<file path="config.mk">
export PLATFORM = ihp-sg13g2
export DESIGN_NAME = add_seq_wide
export DESIGN_NICKNAME = d
export VERILOG_FILES = /design/src/rtl/add_seq_wide.sv
export SDC_FILE = /design/constraint.sdc
export NUM_CORES = 2
export LEC_CHECK = 0
export BUFFER_PORTS_ARGS = -buffer_cell sg13g2_buf_2
export CAP_MARGIN = 20
export CORE_MARGIN = 20
export CORE_UTILIZATION = 52
export DETAILED_ROUTE_END_ITERATION = 10
export PLACE_DENSITY = 0.8
export SLEW_MARGIN = 20
export SYNTH_ARGS = -nofsm -noshare
export SYNTH_HDL_FRONTEND = slang
export SYNTH_HIERARCHICAL = 1
export SYNTH_SLANG_ARGS = --single-unit
</file>
<file path="constraint.sdc">
create_clock -name clk -period 3.3 [get_ports clk]
set_input_delay 0.33 -clock clk [delete_from_list [all_inputs] [get_ports clk]]
set_output_delay 0.33 -clock clk [all_outputs]
set_load 0.02 [all_outputs]
</file>
<file path="src/rtl/add_seq_wide.sv">
// Multi-word sequential adder: one 128-bit prefix adder, NWORDS passes.
// Optional subtract support is enabled by defining ADD_SEQ_SUB_EN.
module HC_128_BK0_KS7 (
    input  logic [127:0] a,
    input  logic [127:0] b,
    input  logic         cin,
    output logic [127:0] sum,
    output logic         cout
);
    logic [127:0] gg [0:7];
    logic [127:0] pp [0:7];

    // cin is folded into bit-0 generate so the prefix tree carries it
    always_comb begin
        pp[0] = a ^ b;
        gg[0] = (a & b) | {127'd0, pp[0][0] & cin};
        for (int l = 0; l < 7; l++) begin
            for (int i = 0; i < 128; i++) begin
                if (i >= (1 << l)) begin
                    gg[l+1][i] = gg[l][i]
                               | (pp[l][i] & gg[l][i-(1<<l)]);
                    pp[l+1][i] = pp[l][i] & pp[l][i-(1<<l)];
                end else begin
                    gg[l+1][i] = gg[l][i];
                    pp[l+1][i] = pp[l][i];
                end
            end
        end
    end

    assign sum  = pp[0] ^ {gg[7][126:0], cin};
    assign cout = gg[7][127];
endmodule

module add_seq_wide #(
    parameter int NWORDS = 4,
    localparam int W = 128 * NWORDS
) (
    input  logic         clk,
    input  logic         rst,
    input  logic         in_valid,
    output logic         in_ready,
    input  logic [W-1:0] a,
    input  logic [W-1:0] b,
    input  logic         cin,
`ifdef ADD_SEQ_SUB_EN
    input  logic         sub,
`endif
    output logic         out_valid,
    input  logic         out_ready,
    output logic [W-1:0] sum,
    output logic         cout,
    output logic         ovf,
    output logic         busy
);
    localparam int KW = $clog2(NWORDS);

    localparam logic [1:0] IDLE = 2'd0;
    localparam logic [1:0] RUN  = 2'd1;
    localparam logic [1:0] DONE = 2'd2;

    logic [1:0]    state;
    logic [KW-1:0] k;
    logic          carry;
    logic [W-1:0]  a_q;
    logic [W-1:0]  b_q;
    logic [W-1:0]  b_eff;
    logic          cin_eff;
    logic [127:0]  aw;
    logic [127:0]  bw;
    logic [127:0]  add_sum;
    logic          add_cout;
    logic          last;

`ifdef ADD_SEQ_SUB_EN
    assign b_eff   = sub ? ~b : b;
    assign cin_eff = sub | cin;
`else
    assign b_eff   = b;
    assign cin_eff = cin;
`endif

    always_comb begin
        aw = '0;
        bw = '0;
        for (int i = 0; i < NWORDS; i++) begin
            if (k == KW'(i)) begin
                aw = a_q[i*128 +: 128];
                bw = b_q[i*128 +: 128];
            end
        end
    end

    HC_128_BK0_KS7 u_add (
        .a    (aw),
        .b    (bw),
        .cin  (carry),
        .sum  (add_sum),
        .cout (add_cout)
    );

    assign last = (k == KW'(NWORDS - 1));

    always_ff @(posedge clk) begin
        if (rst) begin
            state <= IDLE;
            k     <= '0;
            carry <= 1'b0;
            a_q   <= '0;
            b_q   <= '0;
            sum   <= '0;
            cout  <= 1'b0;
            ovf   <= 1'b0;
        end else begin
            case (state)
                IDLE: begin
                    if (in_valid) begin
                        a_q   <= a;
                        b_q   <= b_eff;
                        carry <= cin_eff;
                        k     <= '0;
                        state <= RUN;
                    end
                end
                RUN: begin
                    for (int i = 0; i < NWORDS; i++) begin
                        if (k == KW'(i))
                            sum[i*128 +: 128] <= add_sum;
                    end
                    carry <= add_cout;
                    k     <= k + KW'(1);
                    if (last) begin
                        cout  <= add_cout;
                        ovf   <= (a_q[W-1] == b_q[W-1])
                              && (add_sum[127] != a_q[W-1]);
                        state <= DONE;
                    end
                end
                DONE: begin
                    if (out_ready)
                        state <= IDLE;
                end
                default: state <= IDLE;
            endcase
        end
    end

    assign in_ready  = (state == IDLE);
    assign out_valid = (state == DONE);
    assign busy      = (state == RUN);
endmodule

</file>
==> results.toml <==
[route]
wl_um = 652000
drc_errors = 0
vias = 108286
vias_per_cell = 7.22
drtIter0Drc = 14864
avgRoutedWirePerCell_um = 43.5
drtPass1Iterations = 6
ant_nets = 0

[timing]
fin_crit_ns = 4.01
finalSetupTns_ns = -109.89
hold_viol = 0
max_freq_ghz = 0.249
setup_viol = 341
rsz0062_at_grt = "true"
post-route-period-util_pct = 122
relSlewSlack_pct = 64.0
fin_worst_skew_ns = 0.0289
worst_pin_slew_ns = 0.903
final-max-slew-violation-count = 0
drv_fanout = 1
worst_slack_ns = -0.710

[grt]
grt_pass1_wl_um = 870000
first_global_vias = 97649
grtUsageTotal_pct = 21.5
grt_max_degree = 17
grt-ovfl-total = 0
antenna_found_initial = 43

[synth]
yosysTopAreaCell = "dfrbpq_1"
synth_cell_types = 43
synth_seq_area_share_pct = 46.2
netlist.area_leader.share_pct = 46.2
synth-main-ff-cell = "dfrbpq_1"
netlist_instances = 9288
synth.cell_area_um2 = 164000
synth_seq_cells = 1543
synth_warnings = 4
ys_top_cells_by_area = "dfrbpq_1 (46%), o21ai_1 (8.4%), a21oi_1 (8.2%)"
synth.avg_cell_area_um2 = 17.6

[place]
dp_hpwl_um = 427000
place.gp.congestion = 0.643
port_buffers = 1545
dp.cells = 13585

[worst_setup_path]
endpoint_kind = "flip-flop"
critPathCapture = "sum[94]"
r2r-start = "k[0]"
slowest_delay_ns = 0.31
crit_required_ns = 3.63
r2r_end = "sum[94]"
crit_start = "k[0]"
path_common_cell = "buf_16"
start_kind = "flip-flop"
arrival_ns = 4.34
r2r_slack_ns = -0.71
path_class = "flip-flop to flip-flop"
crit_fanout = 8
r2r.worst_path.cells = 29
crit_path_top_delay_cell = "mux4_1"

[floorplanning]
fp.dieH_um = 601
die_w_um = 601
initial_core_util_pct = 52.6
io_pins = 1546
dieArea_um2 = 361000
rows = 147
core_um2 = 312000
n_tap_cell = 0

[hold_path]
min_path_type = "input port to flip-flop"

[layout]
finalNonFillerCells = 14999
syn_to_final_growth_pct = 35.5
finish.utilization_pct = 71.2
drive_gt1_share_pct = 15.8
nNetsFinal = 16004
layout_commonest_cell = "buf_1"
final_cell_mix = "buf_1 (2183), buf_2 (1719), tiehi (1543)"
fillCellCount = 12106

[clock_tree]
cts_tree = "built"
htreeDepth = 5
root_buffer = "buf_16"
numCtsBuffers = 242
clk_pin_slew_ns = 0.03
clock_latency_ns = 0.46
cts_buffer_depth = 4
clock_sinks = 1543

[job]
drv_cap = 0

[power_and_ir_drop]
powerDensity_nw_per_um2 = 234
vdd_ir_drop_max_uv = 6450
leakagePower_nw = 7700

[outcome]
failed_checks = "max-fanout violations, negative setup slack"
status = "finished with violations"
layer usage:
layer	vias up	GRT usage, %	wire (um)
Metal5	-	0.306	5880
Metal4	724	8.34	123000
Metal3	12260	30.9	260000
Metal2	50756	48.6	263000
Metal1	44546	-	-
cells in the mapped netlist (67+ instances only):
master and count:
nor2_1 171, buf_8 187, a21oi_1 1487, buf_2 341, dfrbpq_1 1543, buf_16 101, mux4_1 256, xor2_1 108
buf_4 181, xnor2_1 162, nor2b_1 423, a21o_1 75, buf_1 380, nand3_1 1391, o21ai_1 1523, mux2_1 256
and2_1 67, inv_1 126, nand2_1 156
cells by family after synthesis:
logic type / synth area share [%]
AOI/OAI and AO/OA: 17.9
xor gates and xnor gates: 2.39
buffers and inverters: 11.1
DFF: 46.2
muxes: 8.80
other: 0.00443
and+or+nand+nor: 13.6
worst min path at each step:
stage	endpoint	startpoint	slack, ns	cells after the start
after floorplan	b_q[219]	b_q[219]	0.28	2
after global placement	a_q[79]	a_q[79]	0.29	2
after detailed placement	a_q[115]	a_q[115]	0.30	2
after CTS	a_q[29]	a[29]	0.0003	3
after global routing	b_q[307]	b[307]	-0.01	3
final	b_q[35]	b[35]	0.13	3
sequential cells by signal, summed over array words and instances, names as in the netlist:
| signal | flops |
|---|---|
| state | 2 |
| cout | 1 |
| a_q | 512 |
| carry | 1 |
| k | 2 |
| b_q | 512 |
| ovf | 1 |
| sum | 512 |
through the flow:
step	hold slack [ns]	setup slack (ns)	instance area [um^2]	power, W
after global routing	-0.0102	-0.831	222000	0.0527
final	0.126	-0.710	222000	0.0520
after detailed placement	0.297	-0.838	192000	0.0332
after CTS	0.000318	-0.678	219000	0.0503
after floorplan	0.283	0.103	175000	0.0310
after global placement	0.294	-0.837	192000	0.0330
repair_timing:
item,in CTS,in global routing
endpoints found under the setup margin,349,392
pin swaps,63,138
setup buffers,58,168
hold buffers,934,17
hold endpoints to repair,934,17
gates resized for setup,105,198
power breakdown:
| part | switching [W] | total, W | internal, W |
|---|---|---|---|
| registers | 0.000456 | 0.0269 | 0.0264 |
| logic | 0.00452 | 0.00797 | 0.00345 |
| clock network | 0.00640 | 0.0171 | 0.0107 |
| total | 0.0114 | 0.0520 | 0.0406 |
critical path, delay by kind of cell (launching register included):
family	cells	cell delay (ns)
mux	2	0.44
buf+inv	14	1.39
xor+xnor	1	0.26
simple gates	6	0.55
compound gates	6	1.02
flops	1	0.20
layout make-up:
cell class / count / area (um^2) / share of cell area (%)
antenna: 24 / 131 / 0.0589
clock buffer: 243 / 11000 / 4.97
clock inverter: 1 / 5.44 / 0.00245
inverter: 128 / 708 / 0.319
multi-input combinational: 6426 / 70600 / 31.8
sequential: 1543 / 75600 / 34.1
tie: 1543 / 11200 / 5.05
timing repair buffer: 5091 / 52600 / 23.7
Note: power is estimated with default switching activity, not from simulation.
